[src/rtl/seg_scan_decoder.sv]
// Readback decoder for a multiplexed 7-segment display: captures each scanned glyph and publishes 8-digit frames.
// Optional binary pair outputs (bin0/bin1/bin2) are built only when SEG_BIN_OUT_EN is defined.
module seg_scan_decoder #(
  parameter int unsigned STABLE_CYCLES  = 4,
  parameter int unsigned TIMEOUT_CYCLES = 1000000,
  parameter bit          SEL_ACTIVE_LOW = 1'b1,
  parameter bit          SEG_ACTIVE_LOW = 1'b1
) (
  input  logic        clk,
  input  logic        rst,
  input  logic [7:0]  sel,
  input  logic [6:0]  data,
  input  logic        err_clr,
  output logic [31:0] digits,
  output logic        frame_valid,
  output logic        seg_err,
  output logic        sel_err,
  output logic        stalled
`ifdef SEG_BIN_OUT_EN
  ,
  output logic [6:0]  bin0,
  output logic [6:0]  bin1,
  output logic [6:0]  bin2
`endif
);

  localparam int unsigned NPOS = 8;
  localparam int unsigned SEGW = 7;
  localparam int unsigned CW   = 8;
  localparam int unsigned TW   = $clog2(TIMEOUT_CYCLES + 1);

  localparam logic [CW-1:0] STABLE_MAX = CW'(STABLE_CYCLES);
  localparam logic [TW-1:0] TO_MAX     = TW'(TIMEOUT_CYCLES);

  logic [NPOS-1:0] sel_n;
  logic [SEGW-1:0] seg_n;
  logic            sel_none;
  logic            sel_multi;
  logic            sel_valid;
  logic [2:0]      pos;
  logic            same;
  logic [3:0]      glyph_dig;
  logic            glyph_bad;
  logic            capture;
  logic            frame_done;

  logic [NPOS-1:0] prev_sel_q;
  logic [SEGW-1:0] prev_seg_q;
  logic [CW-1:0]   stab_q, stab_d;
  logic [31:0]     shadow_q, shadow_d;
  logic [NPOS-1:0] mask_q, mask_d;
  logic [TW-1:0]   to_q, to_d;

  // Glyph (active-high gfedcba) to digit; blank is 0xF, anything unknown is 0xE.
  function automatic logic [3:0] decode(input logic [6:0] g);
    case (g)
      7'h3F:   decode = 4'h0;
      7'h06:   decode = 4'h1;
      7'h5B:   decode = 4'h2;
      7'h4F:   decode = 4'h3;
      7'h66:   decode = 4'h4;
      7'h6D:   decode = 4'h5;
      7'h7D:   decode = 4'h6;
      7'h07:   decode = 4'h7;
      7'h7F:   decode = 4'h8;
      7'h6F:   decode = 4'h9;
      7'h00:   decode = 4'hF;
      default: decode = 4'hE;
    endcase
  endfunction

`ifdef SEG_BIN_OUT_EN
  function automatic logic [6:0] pair_bin(input logic [3:0] tens, input logic [3:0] ones);
    if (tens > 4'd9 || ones > 4'd9) begin
      return 7'd127;
    end
    return 7'({3'b000, tens} * 7'd10 + {3'b000, ones});
  endfunction
`endif

  // Normalise polarity and classify the select lines.
  always_comb begin
    sel_n     = SEL_ACTIVE_LOW ? ~sel : sel;
    seg_n     = SEG_ACTIVE_LOW ? ~data : data;
    sel_none  = (sel_n == '0);
    sel_multi = ((sel_n & (sel_n - 8'd1)) != '0);
    sel_valid = !sel_none && !sel_multi;
    pos       = 3'd0;
    for (int i = 0; i < NPOS; i++) begin
      if (sel_n[i]) pos = 3'(i);
    end
    same      = (sel_n == prev_sel_q) && (seg_n == prev_seg_q);
    glyph_dig = decode(seg_n);
    glyph_bad = (glyph_dig == 4'hE);
  end

  // Stability counting; capture fires once per dwell when the count first hits STABLE_MAX.
  always_comb begin
    stab_d  = '0;
    capture = 1'b0;
    if (sel_valid) begin
      if (!same) begin
        stab_d = CW'(1);
      end else if (stab_q < STABLE_MAX) begin
        stab_d = stab_q + CW'(1);
      end else begin
        stab_d = stab_q;
      end
      capture = (stab_d == STABLE_MAX) && (!same || stab_q != STABLE_MAX);
    end
  end

  // Shadow/mask update and timeout count.
  always_comb begin
    shadow_d = shadow_q;
    mask_d   = mask_q;
    if (capture) begin
      shadow_d[{pos, 2'b00} +: 4] = glyph_dig;
      mask_d[pos]                 = 1'b1;
    end
    frame_done = (mask_d == '1);
    if (capture) begin
      to_d = '0;
    end else if (to_q == TO_MAX) begin
      to_d = to_q;
    end else begin
      to_d = to_q + TW'(1);
    end
  end

  always_ff @(posedge clk) begin
    if (rst) begin
      prev_sel_q  <= '0;
      prev_seg_q  <= '0;
      stab_q      <= '0;
      shadow_q    <= '0;
      mask_q      <= '0;
      to_q        <= '0;
      digits      <= '0;
      frame_valid <= 1'b0;
      seg_err     <= 1'b0;
      sel_err     <= 1'b0;
      stalled     <= 1'b0;
`ifdef SEG_BIN_OUT_EN
      bin0        <= '0;
      bin1        <= '0;
      bin2        <= '0;
`endif
    end else begin
      prev_sel_q  <= sel_n;
      prev_seg_q  <= seg_n;
      stab_q      <= stab_d;
      shadow_q    <= shadow_d;
      mask_q      <= frame_done ? '0 : mask_d;
      to_q        <= to_d;
      frame_valid <= frame_done;
      // A new error event outranks a simultaneous clear.
      seg_err     <= (capture && glyph_bad) || (seg_err && !err_clr);
      sel_err     <= sel_multi || (sel_err && !err_clr);
      stalled     <= (to_d == TO_MAX);
      if (frame_done) begin
        digits <= shadow_d;
`ifdef SEG_BIN_OUT_EN
        bin0   <= pair_bin(shadow_d[7:4],   shadow_d[3:0]);
        bin1   <= pair_bin(shadow_d[15:12], shadow_d[11:8]);
        bin2   <= pair_bin(shadow_d[23:20], shadow_d[19:16]);
`endif
      end
    end
  end

endmodule
[config.mk]
export PLATFORM = ihp-sg13g2
export DESIGN_NAME = seg_scan_decoder
export DESIGN_NICKNAME = d
export VERILOG_FILES = /design/src/rtl/seg_scan_decoder.sv
export SDC_FILE = /design/constraint.sdc
export NUM_CORES = 1
export LEC_CHECK = 0
export ABC_AREA = 1
export BUFFER_PORTS_ARGS = -buffer_cell sg13g2_buf_4
export CAP_MARGIN = 20
export CORE_ASPECT_RATIO = 1.25
export CORE_UTILIZATION = 40
export CTS_CLUSTER_DIAMETER = 50
export CTS_CLUSTER_SIZE = 8
export DETAILED_ROUTE_END_ITERATION = 8
export SYNTH_ARGS = -nofsm -noshare
export SYNTH_HDL_FRONTEND = slang
export SYNTH_SLANG_ARGS = --single-unit
export TNS_END_PERCENT = 50
[constraint.sdc]
create_clock -name clk -period 2.5 [get_ports clk]
set_input_delay 0.5 -clock clk [delete_from_list [all_inputs] [get_ports clk]]
set_output_delay 0.5 -clock clk [all_outputs]
set_load 0.005 [all_outputs]
[ihp-sg13g2_excerpts/config.mk]
# From ihp-sg13g2/config.mk (excerpt)
# The design's config.mk overrides what is set with ?=.
export DONT_USE_CELLS += \
sg13g2_lgcp_1 \
sg13g2_sighold \
sg13g2_slgcp_1 \
sg13g2_dfrbp_2
export MIN_ROUTING_LAYER    ?= Metal2
export MAX_ROUTING_LAYER    ?= Metal5
[ihp-sg13g2_excerpts/tech.lef]
# From ihp-sg13g2/lef/sg13g2_tech.lef (excerpt)
LAYER Metal2
  TYPE ROUTING ;
  DIRECTION VERTICAL ;
  PITCH 0.48 ;
  WIDTH 0.20 ;
END Metal2
LAYER Metal3
  TYPE ROUTING ;
  DIRECTION HORIZONTAL ;
  PITCH 0.42 ;
  WIDTH 0.20 ;
END Metal3
LAYER Metal4
  TYPE ROUTING ;
  DIRECTION VERTICAL ;
  PITCH 0.48 ;
  WIDTH 0.20 ;
END Metal4
LAYER Metal5
  TYPE ROUTING ;
  DIRECTION HORIZONTAL ;
  PITCH 0.42 ;
  WIDTH 0.20 ;
END Metal5
# From ihp-sg13g2/lef/sg13g2_stdcell.lef (excerpt)
SITE CoreSite
  CLASS CORE ;
  SIZE 0.48 BY 3.78 ;
END CoreSite
[ihp-sg13g2_excerpts/setRC.tcl]
# From ihp-sg13g2/setRC.tcl (excerpt)
# Resistance in kohm and capacitance in pF, per um of wire. Final timing uses extracted values instead.
set_layer_rc -layer Metal2 -resistance 2.53519E-03 -capacitance 1.69121E-04
set_layer_rc -layer Metal3 -resistance 1.54329E-03 -capacitance 1.82832E-04
set_layer_rc -layer Metal4 -resistance 6.31424E-04 -capacitance 1.66454E-04
set_layer_rc -layer Metal5 -resistance 6.84051E-04 -capacitance 8.57431E-05
set_wire_rc -signal -resistance 2.07259E-03 -capacitance 1.73072E-04
set_wire_rc -clock -resistance 2.48603E-03 -capacitance 1.44812E-04
[ihp-sg13g2_excerpts/cells.lib]
/* Parts of the Liberty data used for synthesis and timing (excerpt, values as in the source). It
   holds, for a selection of cell families, the type with the most total area after synthesis (run
   1). Some cells of the worst setup path after synthesis (run 1) are included. Delay tables are
   given for some arcs of that path. The other tables are samples, cut to their first index points.
   Other cells, attributes and tables are omitted. */
/* ihp-sg13g2/lib/sg13g2_stdcell_typ_1p20V_25C.lib */
library (sg13g2_stdcell_typ_1p20V_25C) {
  delay_model : table_lookup;
  capacitive_load_unit (1,pf);
  leakage_power_unit : "1pW";
  time_unit : "1ns";
  voltage_unit : "1V";
  nom_temperature : 25;
  nom_voltage : 1.2;
  operating_conditions (sg13g2_stdcell_typ_1p20V_25C) {
    process : 1;
    temperature : 25;
    voltage : 1.2;
  }
  power_lut_template (POWER_7x7ds1) {
    variable_1 : input_transition_time;
    variable_2 : total_output_net_capacitance;
  }
  lu_table_template (TIMING_DELAY_7x7ds1) {
    variable_1 : input_net_transition;
    variable_2 : total_output_net_capacitance;
  }
  power_lut_template (passive_POWER_7x1ds1) {
    variable_1 : input_transition_time;
  }
  cell (sg13g2_dfrbpq_1) {
    area : 48.9888;
    cell_leakage_power : 510.516;
    pin (Q) {
      direction : "output";
      function : "IQ";
    }
    pin (CLK) {
      direction : "input";
      capacitance : 0.00276968;
      internal_power () {
        rise_power (passive_POWER_7x1ds1) {
          index_1 ("0.0186, 0.0966");
          values ( \
            "0.0110468, 0.0106605" \
          );
        }
      }
    }
    pin (D) {
      direction : "input";
      capacitance : 0.00141962;
    }
    pin (RESET_B) {
      direction : "input";
      capacitance : 0.00508666;
    }
    ff (IQ,IQN) {
      clear : "RESET_B'";
      clocked_on : "CLK";
      next_state : "D";
    }
  }
  cell (sg13g2_inv_1) {
    area : 5.4432;
    cell_leakage_power : 63.0032;
    pin (Y) {
      direction : "output";
      function : "!(A)";
    }
    pin (A) {
      direction : "input";
      capacitance : 0.00286745;
    }
  }
  cell (sg13g2_nand2_1) {
    area : 7.2576;
    cell_leakage_power : 81.2456;
    pin (Y) {
      direction : "output";
      function : "!(A*B)";
      internal_power () {
        related_pin : "B";
        rise_power (POWER_7x7ds1) {
          index_1 ("0.0186, 0.0966, 0.174");
          index_2 ("0.001, 0.0234, 0.039");
          values ( \
            "0.00191815, 0.00206323, 0.00203896", \
            "0.00176814, 0.00192937, 0.00193448", \
            "0.00188254, 0.00186873, 0.00190522" \
          );
        }
      }
    }
    pin (A) {
      direction : "input";
      capacitance : 0.00288593;
    }
    pin (B) {
      direction : "input";
      capacitance : 0.00297812;
    }
  }
  cell (sg13g2_nand2b_2) {
    area : 14.5152;
    pin (Y) {
      direction : "output";
      function : "!(!A_N*B)";
      timing () {
        related_pin : "B";
        timing_sense : negative_unate;
        timing_type : combinational;
        cell_rise (TIMING_DELAY_7x7ds1) {
          index_1 ("0.0186, 0.0966, 0.174, 0.3294, 0.6408, 1.263, 2.5074");
          index_2 ("0.001, 0.0468, 0.078, 0.1296, 0.216, 0.36, 0.6");
          values ( \
            "0.0202435, 0.0865096, 0.129812, 0.201265, 0.320846, 0.520404, 0.852267", \
            "0.0386663, 0.129232, 0.174052, 0.245891, 0.36561, 0.564777, 0.897035", \
            "0.0476274, 0.162803, 0.213004, 0.287592, 0.407751, 0.60722, 0.939566", \
            "0.0583071, 0.215122, 0.278341, 0.36516, 0.493253, 0.695358, 1.02753", \
            "0.0696699, 0.29076, 0.37596, 0.489502, 0.644076, 0.865425, 1.2064", \
            "0.0788589, 0.387043, 0.50979, 0.664964, 0.869806, 1.14435, 1.532", \
            "0.0788599, 0.503476, 0.67855, 0.903463, 1.19085, 1.56368, 2.05773" \
          );
        }
      }
    }
    pin (A_N) {
      direction : "input";
      capacitance : 0.00219968;
    }
    pin (B) {
      direction : "input";
      capacitance : 0.00561566;
    }
  }
  cell (sg13g2_nor2_1) {
    area : 7.2576;
    cell_leakage_power : 82.9235;
    pin (Y) {
      direction : "output";
      function : "!(A+B)";
      timing () {
        related_pin : "A";
        timing_sense : negative_unate;
        timing_type : combinational;
        cell_rise (TIMING_DELAY_7x7ds1) {
          index_1 ("0.0186, 0.0966, 0.174, 0.3294, 0.6408, 1.263, 2.5074");
          index_2 ("0.001, 0.0234, 0.039, 0.0648, 0.108, 0.18, 0.3");
          values ( \
            "0.0419479, 0.172917, 0.262696, 0.410879, 0.65908, 1.07259, 1.76256", \
            "0.0656106, 0.20404, 0.294121, 0.442904, 0.691418, 1.10509, 1.79543", \
            "0.078468, 0.231196, 0.322426, 0.471306, 0.720053, 1.13415, 1.82326", \
            "0.0942048, 0.278964, 0.376611, 0.528871, 0.778382, 1.19248, 1.88214", \
            "0.113173, 0.354733, 0.468592, 0.635964, 0.89528, 1.31255, 2.0027", \
            "0.138483, 0.462657, 0.607311, 0.806095, 1.09842, 1.54006, 2.23976", \
            "0.171975, 0.607649, 0.801928, 1.06065, 1.41535, 1.92632, 2.68189" \
          );
        }
      }
    }
    pin (A) {
      direction : "input";
      capacitance : 0.00304068;
    }
    pin (B) {
      direction : "input";
      capacitance : 0.00291906;
    }
  }
  cell (sg13g2_o21ai_1) {
    area : 9.072;
    cell_leakage_power : 126.64;
    pin (Y) {
      direction : "output";
      function : "!((A1+A2)*B1)";
    }
    pin (A1) {
      direction : "input";
      capacitance : 0.00337155;
    }
    pin (A2) {
      direction : "input";
      capacitance : 0.0033406;
    }
    pin (B1) {
      direction : "input";
      capacitance : 0.00320963;
    }
  }
}
* Word-level counts from Yosys, hierarchy flattened
Index checks and enable logic that the tools add are counted.
** Storage, ports and cells
- Output and inout bits :: 36
- Register bits :: 119
- Word-level logic and storage cells :: 81
- Input port bits :: 18
** Cells by class
- Add/sub/neg operators :: 4
- Equality and inequality tests :: 18
- Reduce and logical (&&, ||, !) cells :: 19
- Shift operators :: 2
- Order comparisons :: 3
- Bitwise logic cells :: 5
- Mux-type cells :: 19
** Operators with widths (number)
- == test 7 bit (second input constant) :: 7
- one-hot mux 4 bit (11 select lines) :: 1
- == test 20 bit (second input constant) :: 2
- two-way mux 20 bit :: 2
- bitwise mux 32 bit :: 1
- two-way mux 32 bit :: 1
- two-way mux 8 bit :: 4
- variable shift 4 x 7 -> 32 bit (first input constant) :: 1
- indexed part select 4 x 7 -> 32 bit :: 1
- adder 20 x 1 -> 20 bit (second input constant) :: 1
- two-way mux 3 bit :: 6
- == test 7 x 3 -> 1 bit (second input constant) :: 2
- adder 8 x 1 -> 8 bit (second input constant) :: 1
- AND 8 bit :: 1
- == test 8 x 3 -> 1 bit (second input constant) :: 1
- == test 8 bit :: 1
- == test 8 bit (second input constant) :: 1
- logical NOT 8 bit :: 1
- less-than comparator 8 x 3 -> 1 bit (second input constant) :: 1
- inequality test 8 x 3 -> 1 bit (second input constant) :: 1
- inverter 8 bit :: 1
- bitwise OR 8 bit :: 1
- nonzero test 8 bit :: 1
- subtractor 8 x 1 -> 8 bit (second input constant) :: 1
- other kinds (15) :: 29

* Logic depth before layout (Yosys ltp)
Gate-level depths: netlist (run 1).
- Depth in word-level cells :: 16
- Mapped depth :: 19

* Worst setup path after synthesis (run 1)
OpenSTA, ideal clock, no wires.
- Path kind :: in2reg
- From :: input data[2]
- To :: register digits[31]
- Cell stages on the path :: 19
- Path slack :: 0.440 ns
- Arrival time :: 1.940 ns
- Library setup time :: 0.121 ns
- Required time :: 2.379 ns
- Cells stage by stage :: buf_2 -> xnor2_1 -> inv_1 -> nand3_1 -> nor2_1 -> nand2_1 -> nor3_2 -> nand2_2 -> nor2_2 -> buf_4 -> nand2_2 -> nand2b_2 -> nand2_1 -> nor2_2 -> nand2_1 -> buf_4 -> buf_8 -> nand3_1 -> nand2_1
** On the way
- Word-level cells in the longest chain between the ends :: 10
** RTL lines
- from (decl) :: line 12 : input logic [6:0] data,
- inverter 7 bit (*) :: line 84 : seg_n = SEG_ACTIVE_LOW ? ~data : data;
- == test 7 bit :: line 92 : same = (sel_n == prev_sel_q) && (seg_n == prev_seg_q);
- logical AND 1 bit :: line 92
- two-way mux 8 bit :: line 102 : if (!same) begin
- two-way mux 8 bit :: line 101 : if (sel_valid) begin
- == test 8 x 3 -> 1 bit :: line 109 : capture = (stab_d == STABLE_MAX) && (!same || stab_q != STABLE_MAX);
- logical AND 1 bit :: line 109
- two-way mux 1 bit :: line 101
- two-way mux 8 bit :: line 117 : if (capture) begin
- == test 8 bit :: line 121 : frame_done = (mask_d == '1);
- to (signal assigned) :: line 162 : digits <= shadow_d;
- to (decl) :: line 14 : output logic [31:0] digits,
Every way passes the cells marked *; elsewhere a longest branch is shown, timed or not. The select of a mux whose other input is x is not followed.
A chain may end at the register's enable or synchronous reset.

* Worst setup path after layout (run 1)
- From :: input sel[0]
- To :: register mask_q[3]
** On the way
- Word-level cells in the longest chain between the ends :: 11
** RTL lines
- from (decl) :: line 11 : input logic [7:0] sel,
- inverter 8 bit (*) :: line 83 : sel_n = SEL_ACTIVE_LOW ? ~sel : sel;
- branches (longest 6 deep; another with subtractor 8 x 1 -> 8 bit)
- two-way mux 1 bit (*) :: line 101
- two-way mux 8 bit (*) :: line 117
- == test 8 bit :: line 121
- OR reduction 2 bit (no source line)
- to (signal assigned) :: line 154 : mask_q <= frame_done ? '0 : mask_d;
- to (decl) :: line 51 : logic [NPOS-1:0] mask_q, mask_d;
Every way passes the cells marked *. The select of a mux whose other input is x is not followed.

* Use of the excerpt's cells after synthesis (run 1)
** Instances and area
- dfrbpq_1 :: number 119, area of all instances 5829.7 µm²
- nand2_1 :: number 118, area of all instances 856.4 µm²
- nor2_1 :: number 65, area of all instances 471.7 µm²
- inv_1 :: number 60, area of all instances 326.6 µm²
- o21ai_1 :: number 30, area of all instances 272.2 µm²
- nand2b_2 :: number 3, area of all instances 43.5 µm²
- other types (23) :: number 296, area of all instances 3071.6 µm²
- total :: number 691, area of all instances 10871.7 µm²

* Slew, load and delay along the worst setup path after synthesis (run 1)
OpenSTA, ideal clock, no wires.
** Start of the path
- Path kind :: in2reg
- Arrival at the input port :: 0.5000 ns
** Arcs
- buf_2 :: timing arc A->X, edge in and out fall->fall, input transition 0.0000 ns, fanout 6, load 0.0206 pF, cell delay 0.0786 ns
- xnor2_1 :: timing arc A->Y, edge in and out fall->fall, input transition 0.0436 ns, fanout 1, load 0.0028 pF, cell delay 0.0904 ns
- inv_1 :: timing arc A->Y, edge in and out fall->rise, input transition 0.0405 ns, fanout 1, load 0.0031 pF, cell delay 0.0327 ns
- nand3_1 :: timing arc B->Y, edge in and out rise->fall, input transition 0.0255 ns, fanout 1, load 0.0031 pF, cell delay 0.0682 ns
- nor2_1 :: timing arc A->Y, edge in and out fall->rise, input transition 0.0526 ns, fanout 1, load 0.0029 pF, cell delay 0.0638 ns
- nand2_1 :: timing arc A->Y, edge in and out rise->fall, input transition 0.0543 ns, fanout 3, load 0.0107 pF, cell delay 0.0851 ns
- nor3_2 :: timing arc C->Y, edge in and out fall->rise, input transition 0.0768 ns, fanout 3, load 0.0115 pF, cell delay 0.1122 ns
- nand2_2 :: timing arc A->Y, edge in and out rise->fall, input transition 0.1149 ns, fanout 5, load 0.0191 pF, cell delay 0.1017 ns
- nor2_2 :: timing arc B->Y, edge in and out fall->rise, input transition 0.0821 ns, fanout 1, load 0.0039 pF, cell delay 0.0579 ns
- buf_4 :: timing arc A->X, edge in and out rise->rise, input transition 0.0461 ns, fanout 9, load 0.0353 pF, cell delay 0.1137 ns
- nand2_2 :: timing arc A->Y, edge in and out rise->fall, input transition 0.0525 ns, fanout 8, load 0.0267 pF, cell delay 0.0984 ns
- nand2b_2 :: timing arc B->Y, edge in and out fall->rise, input transition 0.0983 ns, fanout 2, load 0.0054 pF, cell delay 0.0476 ns
- nand2_1 :: timing arc B->Y, edge in and out rise->fall, input transition 0.0369 ns, fanout 1, load 0.0055 pF, cell delay 0.0599 ns
- nor2_2 :: timing arc B->Y, edge in and out fall->rise, input transition 0.0461 ns, fanout 6, load 0.0173 pF, cell delay 0.0914 ns
- nand2_1 :: timing arc B->Y, edge in and out rise->fall, input transition 0.0924 ns, fanout 1, load 0.0036 pF, cell delay 0.0703 ns
- buf_4 :: timing arc A->X, edge in and out fall->fall, input transition 0.0459 ns, fanout 7, load 0.0393 pF, cell delay 0.1022 ns
- buf_8 :: timing arc A->X, edge in and out fall->fall, input transition 0.0449 ns, fanout 10, load 0.0284 pF, cell delay 0.0853 ns
- nand3_1 :: timing arc A->Y, edge in and out fall->rise, input transition 0.0270 ns, fanout 1, load 0.0031 pF, cell delay 0.0343 ns
- nand2_1 :: timing arc B->Y, edge in and out rise->fall, input transition 0.0478 ns, fanout 1, load 0.0014 pF, cell delay 0.0462 ns
** At the end point
- Arrival time :: 1.9399 ns
- Required time :: 2.3795 ns
- Path slack :: 0.4396 ns

==> results.txt, run 1 <==
status: complete, but fails checks
failing checks: fanout limit
Switching Fraction: 0.1582
DP Area: 0.01251 mm2
GP Congestion: 0.4699
actual slew at the worst max-slew pin: 0.3358 ns
vias: 4878
critical path's slowest cell: nor2_2
DP HPWL: 14.91 mm
Clock Skew: 0.006885 ns
detailed router's first-iteration violation count: 236
Clock Pin Slew Worst Setup and Hold Paths: 0.02 ns
Worst Path Buf+Inv: 3
Final ANT Viol Nets: 0
Die ar.: 0.04002 mm2
Clk pwr share: 0.492
total track usage: 0.06842
crit path time final: 2.073 ns
Psw: 854.0 uW
vias in the first global route: 5110
antenna violations before repair: 0
nets@finish: 947
n_diodes: 0
GRT Residual Overflow: 0
clock root buffer: buf_8
RSZ-0062 raised after global routing: no
Max VDD drop: 5526 uV
Inst Count DP: 878
CTS Hold Buffers Added: 0
Fin Setup TNS: 0 ns
port bufs: 53
clock latency on the worst-skew pair: 0.37 ns
Crit. End Element: flip-flop
Synth Instances: 691
area grow syn2layout: 29.37%
leakage: 0.8623 uW
first-pass GRT wire length: 31.40 mm
required time of the critical path: 2.75 ns
pin count of the biggest net entering global routing: 17
Yosys warning total: 1
fin area: 0.01407 mm2
Power Internal: 4545 uW
DIE WIDTH: 182.5 um
Max Cap Viol: 0
core area: 0.02665 mm2
share of post-route cells with drive strength above 1: 0.1592
fmax: 482.5 MHz
P per Cell Area: 383.9 mW/mm2
CTS tree: built
Place WS: 0.06087 ns
setup violators final: 0
drt first pass iters: 4
CTS Buf Count: 49
Worst EP arrival: 2.32 ns
Max H-tree Level: 5
count of cells resized by post-cts repair: 0
CP max FO: 8
clock sinks: 119
Final Hold Viols: 0
fin worst setup slack: 0.4273 ns
Rows: 48
clk buf depth: 3
Yosys cell types: 29
post-DR wirelength/cell: 20.74 um
post-synthesis sequential area ratio: 0.5362
Comb pwr share: 0.027
Final Util: 0.5278
Worst Setup Path Type: in2reg
Tcrit/Tclk final: 0.8291
max-fanout violation count: 1
min-delay worst type: in2reg
gr busiest metal: Metal2
relative slew slack: 0.8661
die span in y: 219.3 um
Post-CTS Setup Bufs: 0
max incr delay on CP: 0.17 ns
Flop pwr share: 0.482
Cell Area, Synth: 0.01087 mm2
Critical Path Source Type: input pin
I/O pins: 54
final std cells w/o fill: 936
commonest non-fill, non-tap cells in the layout: 119 x dfrbpq_1, 119 x tiehi, 118 x nand2_1, 69 x inv_1, 65 x nor2_1
Total Wirelength: 19.41 mm
#FFs+latches synth: 119
CP cell instances: buf_4 -> inv_1 -> nor3_2 -> a21oi_1 -> nor3_2 -> nand2_1 -> nor2_2 -> nand2_2 -> nor2_2 -> nand2_2 -> nand2b_1 -> nand2_1 -> nor2_2 -> nand2_1 -> buf_1 -> nand2_2 -> nor2b_1
Slew Viols, Final: 0
Metal2 Usage GRT: 0.1816
GR Metal3 Demand/Resource: 0.1012
vias per inst: 5.212
DRC errors left: 0
GR Layer Usage Metal4: 0
TAP cells: 0
Initial Utilization: 0.4080
Mapped Avg Cell Area: 15.73 um2
Crit path max-delay family: simple AND/OR/NAND/NOR gates
-- power groups by stage --
| stage | logic (uW) | registers [uW] | clock network [uW] |
|---|---|---|---|
| after floorplan | 99.1 | 2620 | 0 |
| after global placement | 140 | 2620 | 0 |
| after detailed placement | 140 | 2620 | 0 |
| after CTS | 141 | 2600 | 2690 |
| after global routing | 162 | 2600 | 2790 |
| final | 144 | 2600 | 2650 |
-- metal layers --
metal   up-vias  routed length [um]
Metal1     2721                   -
Metal2     2084               11140
Metal3       73                7910
Metal4        0                 352
Metal5        -                   0
-- logic make-up (layout without fill, tap and decap cells) --
family	after synthesis	after routing	share of synthesized area
simple gates	396	396	0.3186
flops	119	119	0.5362
buf+inv	102	229	0.07260
compound gates	54	54	0.04588
xor+xnor	17	17	0.02270
mux	2	2	0.003338
other cells	1	119	0.0006676
-- flip-flops by register name, indices dropped and copies added (netlist names) --
name	count
stab_q	8
shadow_q	32
prev_seg_q	7
prev_sel_q	8
digits	32
mask_q	8
frame_valid	1
stalled	1
sel_err	1
seg_err	1
to_q	20
-- worst reg2reg max path, delay by kind of cell, from the launching register on --
| family | cells | stage delay, ns |
|---|---|---|
| and+or+nand+nor | 13 | 1.45 |
| buffers and inverters | 1 | 0.16 |
| DFF | 1 | 0.17 |
| xor gates and xnor gates | 1 | 0.12 |
-- through the flow --
| stage | power [uW] | hold WS [ns] |
|---|---|---|
| finish | 5400 | 0.2666 |
| global route | 5555 | 0.2452 |
| CTS | 5431 | 0.2514 |
| detailed placement | 2761 | 0.2664 |
| global placement | 2760 | 0.2607 |
| floorplan | 2719 | 0.2546 |
-- cells in the mapped netlist --
master / instances / share of area
nor2b_1: 18 / 0.015
nand3_1: 62 / 0.052
a22oi_1: 5 / 0.0050
buf_4: 4 / 0.0053
nor3_2: 8 / 0.012
dfrbpq_1: 119 / 0.54
nor3_1: 15 / 0.013
buf_8: 7 / 0.015
inv_1: 60 / 0.030
xor2_1: 8 / 0.011
buf_1: 17 / 0.011
a21oi_1: 19 / 0.016
or2_1: 1 / 0.00083
nand2_1: 118 / 0.079
mux2_1: 2 / 0.0033
nand2_2: 12 / 0.012
nand2b_1: 9 / 0.0075
nand4_1: 44 / 0.044
inv_2: 6 / 0.0040
tiehi: 1 / 0.00067
nor2b_2: 1 / 0.0012
buf_2: 8 / 0.0067
nor2_2: 6 / 0.0060
and2_1: 27 / 0.023
nor4_1: 7 / 0.0070
nand2b_2: 3 / 0.0040
xnor2_1: 9 / 0.012
o21ai_1: 30 / 0.025
nor2_1: 65 / 0.043
-- area by class of cell --
| cell class | instances | area, um2 |
|---|---|---|
| clock buffers | 49 | 1504 |
| clock inverters | 9 | 48.99 |
| fillers | 1563 | 12580 |
| inverters | 66 | 370.1 |
| multi-input cells | 469 | 4246 |
| flip-flops and latches | 119 | 5830 |
| tie cells | 119 | 863.7 |
| repair buffers | 105 | 1203 |
-- worst paths after layout --
check                                   start       endpoint  slack, ns  cells past startpoint
worst max-delay path                   sel[0]      mask_q[3]       0.43                     17
worst min-delay path                   sel[1]  prev_sel_q[1]       0.27                      2
worst max register to register  prev_seg_q[4]      mask_q[3]       0.47                     15
worst min register to register      stab_q[3]      stab_q[3]       0.27                      2
Power figures use the tool's default switching activity.
==> run 2: changes to the inputs <==
Clock period 2.5 ns to 2 ns, I/O delays scaled along.
==> results.txt, run 2 (synthesis results as in run 1) <==
status: complete, but fails checks (unchanged)
failing checks: fanout limit (unchanged)
Comb pwr share: 0.030 (was 0.027)
share of post-route cells with drive strength above 1: 0.1585 (was 0.1592)
Worst R2R Start: stab_q[7] (was prev_seg_q[4])
GP Congestion: 0.4849 (was 0.4699)
Slew Viols, Final: 0 (unchanged)
DRC errors left: 0 (unchanged)
CTS tree: built (unchanged)
Clock Skew: 0.004269 ns (was 0.006885 ns)
clock latency on the worst-skew pair: 0.37 ns (about the same)
reg2reg end: digits[1] (was mask_q[3])
Die ar.: 0.04002 mm2 (unchanged)
clk buf depth: 3 (unchanged)
first-pass GRT wire length: 32.91 mm (was 31.40 mm)
Power Internal: 5699 uW (was 4545 uW)
n_diodes: 0 (unchanged)
crit path time final: 1.892 ns
Max H-tree Level: 5 (unchanged)
required time of the critical path: 2.24 ns (was 2.75 ns)
Total Wirelength: 20.05 mm (was 19.41 mm)
total track usage: 0.07139 (was 0.06842)
relative slew slack: 0.9063 (was 0.8661)
clock sinks: 119 (unchanged)
post-DR wirelength/cell: 19.37 um (was 20.74 um)
fmax: 528.5 MHz
vias: 5191 (was 4878)
commonest non-fill, non-tap cell in the layout: buf_1
core area: 0.02665 mm2 (unchanged)
vias per inst: 5.015 (was 5.212)
FF-to-FF setup slack: 0.11 ns (was 0.47 ns)
P per Cell Area: 454.7 mW/mm2 (was 383.9 mW/mm2)
leakage: 0.8275 uW (was 0.8623 uW)
Hold Path Origin: sel[5] (was sel[1])
top flop regs: digits: 32 flops, shadow_q: 32 flops, to_q: 20 flops (unchanged)
Critical Path Source Type: flip-flop (was input pin)
fillers: 1484 (was 1563)
Clk pwr share: 0.489 (was 0.492)
min-delay worst type: in2reg (unchanged)
path depth of the worst reg2reg path: 17 (was 15)
GRT Residual Overflow: 0 (unchanged)
vias in the first global route: 5499 (was 5110)
DP HPWL: 15.30 mm (was 14.91 mm)
Initial Utilization: 0.4080 (unchanged)
I/O pins: 54 (unchanged)
Psw: 1063 uW (was 854.0 uW)
detailed router's first-iteration violation count: 228 (was 236)
Flop pwr share: 0.481 (was 0.482)
drt first pass iters: 4 (unchanged)
TAP cells: 0 (unchanged)
port bufs: 53 (unchanged)
Final Util: 0.5581 (was 0.5278)
RSZ-0062 raised after global routing: yes (was no)
area grow syn2layout: 36.82% (was 29.37%)
pin count of the biggest net entering global routing: 17 (unchanged)
Fin Setup TNS: 0 ns (unchanged)
actual slew at the worst max-slew pin: 0.2349 ns (was 0.3358 ns)
Hold Path Stages: 2 (unchanged)
CP max FO: 8 (unchanged)
DIE WIDTH: 182.5 um (unchanged)
CTS Buf Count: 49 (unchanged)
nets@finish: 1046 (was 947)
Rows: 48 (unchanged)
die span in y: 219.3 um (unchanged)
Tcrit/Tclk final: 0.9461
commonest non-fill, non-tap cells in the layout: 127 x buf_1, 119 x dfrbpq_1, 119 x tiehi, 117 x nand2_1, 69 x inv_1 (was 119 x dfrbpq_1, 119 x tiehi, 118 x nand2_1, 69 x inv_1, 65 x nor2_1)
clock root buffer: buf_8 (unchanged)
Worst EP arrival: 2.14 ns (was 2.32 ns)
Max VDD drop: 21350 uV (was 5526 uV)
Final Hold Viols: 0 (unchanged)
Max Cap Viol: 0 (unchanged)
Worst Setup Path Type: reg2reg (was in2reg)
Crit. End Element: flip-flop (unchanged)
Worst Hold Path EP: prev_sel_q[5] (was prev_sel_q[1])
Switching Fraction: 0.1572 (was 0.1582)
CTS Hold Buffers Added: 0 (unchanged)
antenna violations before repair: 0 (unchanged)
max-fanout violation count: 1 (unchanged)
Final ANT Viol Nets: 0 (unchanged)
setup violators final: 0 (unchanged)
Clock Pin Slew Worst Setup and Hold Paths: 0.02 ns (about the same)
## run 2: changes by cell type in the layout (fill, tap and decap cells not counted), moves of 2 or more
cell / before / now
buf_1: 41 / 127
buf_2: 6 / 11
buf_8: 34 / 36
buf_4: 57 / 63
## run 2: how the worst max path moves through the flow
stage | start | to | slack, ns | depth (start not counted)
after floorplan | data[2] | digits[31] | 0.04 | 19
after global placement | sel[1] | digits[19] | -0.13 | 18
after detailed placement | sel[0] | digits[11] | -0.20 | 17
after CTS | stab_q[7] | digits[11] | 0.08 | 16
after global routing | stab_q[7] | digits[25] | -0.05 | 17
final | stab_q[7] | digits[1] | 0.11 | 17
## run 2: through the flow
stage          cell area [um2]  total power (uW)  hold WS (ns)  instances  setup slack (ns)
3_5_place_dp             13280              3475        0.2663        975           -0.1959
5_1_grt                  14870              6977        0.1516       1035          -0.05349
3_3_place_gp             13280              3474        0.2620        975           -0.1292
4_1_cts                  14840              6806        0.1578       1033           0.07865
2_1_floorplan            11730              3398        0.2546        809           0.03961
6_report                 14870              6763        0.1773       1035            0.1079
## run 2: power groups by stage
stage	Clock [uW]	Sequential, uW	Combinational, uW
final	3310	3250	204
after global placement	0	3280	199
after detailed placement	0	3280	200
after CTS	3350	3250	201
after global routing	3490	3250	232
after floorplan	0	3270	124
## run 2: area by class of cell
cell class              instances  area (um2)  share of cell area
flip-flops and latches        119        5830              0.3919
multi-input cells             469        4251              0.2858
repair buffers                204        2007              0.1349
clock buffers                  49        1504              0.1011
tie cells                     119       863.7             0.05806
inverters                      66       370.1             0.02488
clock inverters                 9       48.99            0.003293
## run 2: timing repair
action,CTS,global route
gates resized for setup,0,6
setup buffers,0,2
endpoints found under the setup margin,0,40
hold endpoints to repair,0,0
## run 2: critical path, stage by stage, from the launching register on
cell	delay (ns)
dfrbpq_1	0.17
inv_2	0.04
nand2_2	0.06
nor3_2	0.14
nand3_1	0.13
and2_2	0.13
nor3_2	0.12
nand2_2	0.13
nor2_2	0.14
nand2_2	0.08
nand2b_1	0.06
nand2_1	0.06
nor2_2	0.09
nand2_1	0.09
buf_4	0.12
buf_4	0.10
nand3_1	0.04
nand2_1	0.06
## run 2: metal layers
metal,GRT usage,wire (um)
Metal2,0.1868,11510
Metal3,0.1032,7859
Metal4,0.005847,680
Metal5,0,1
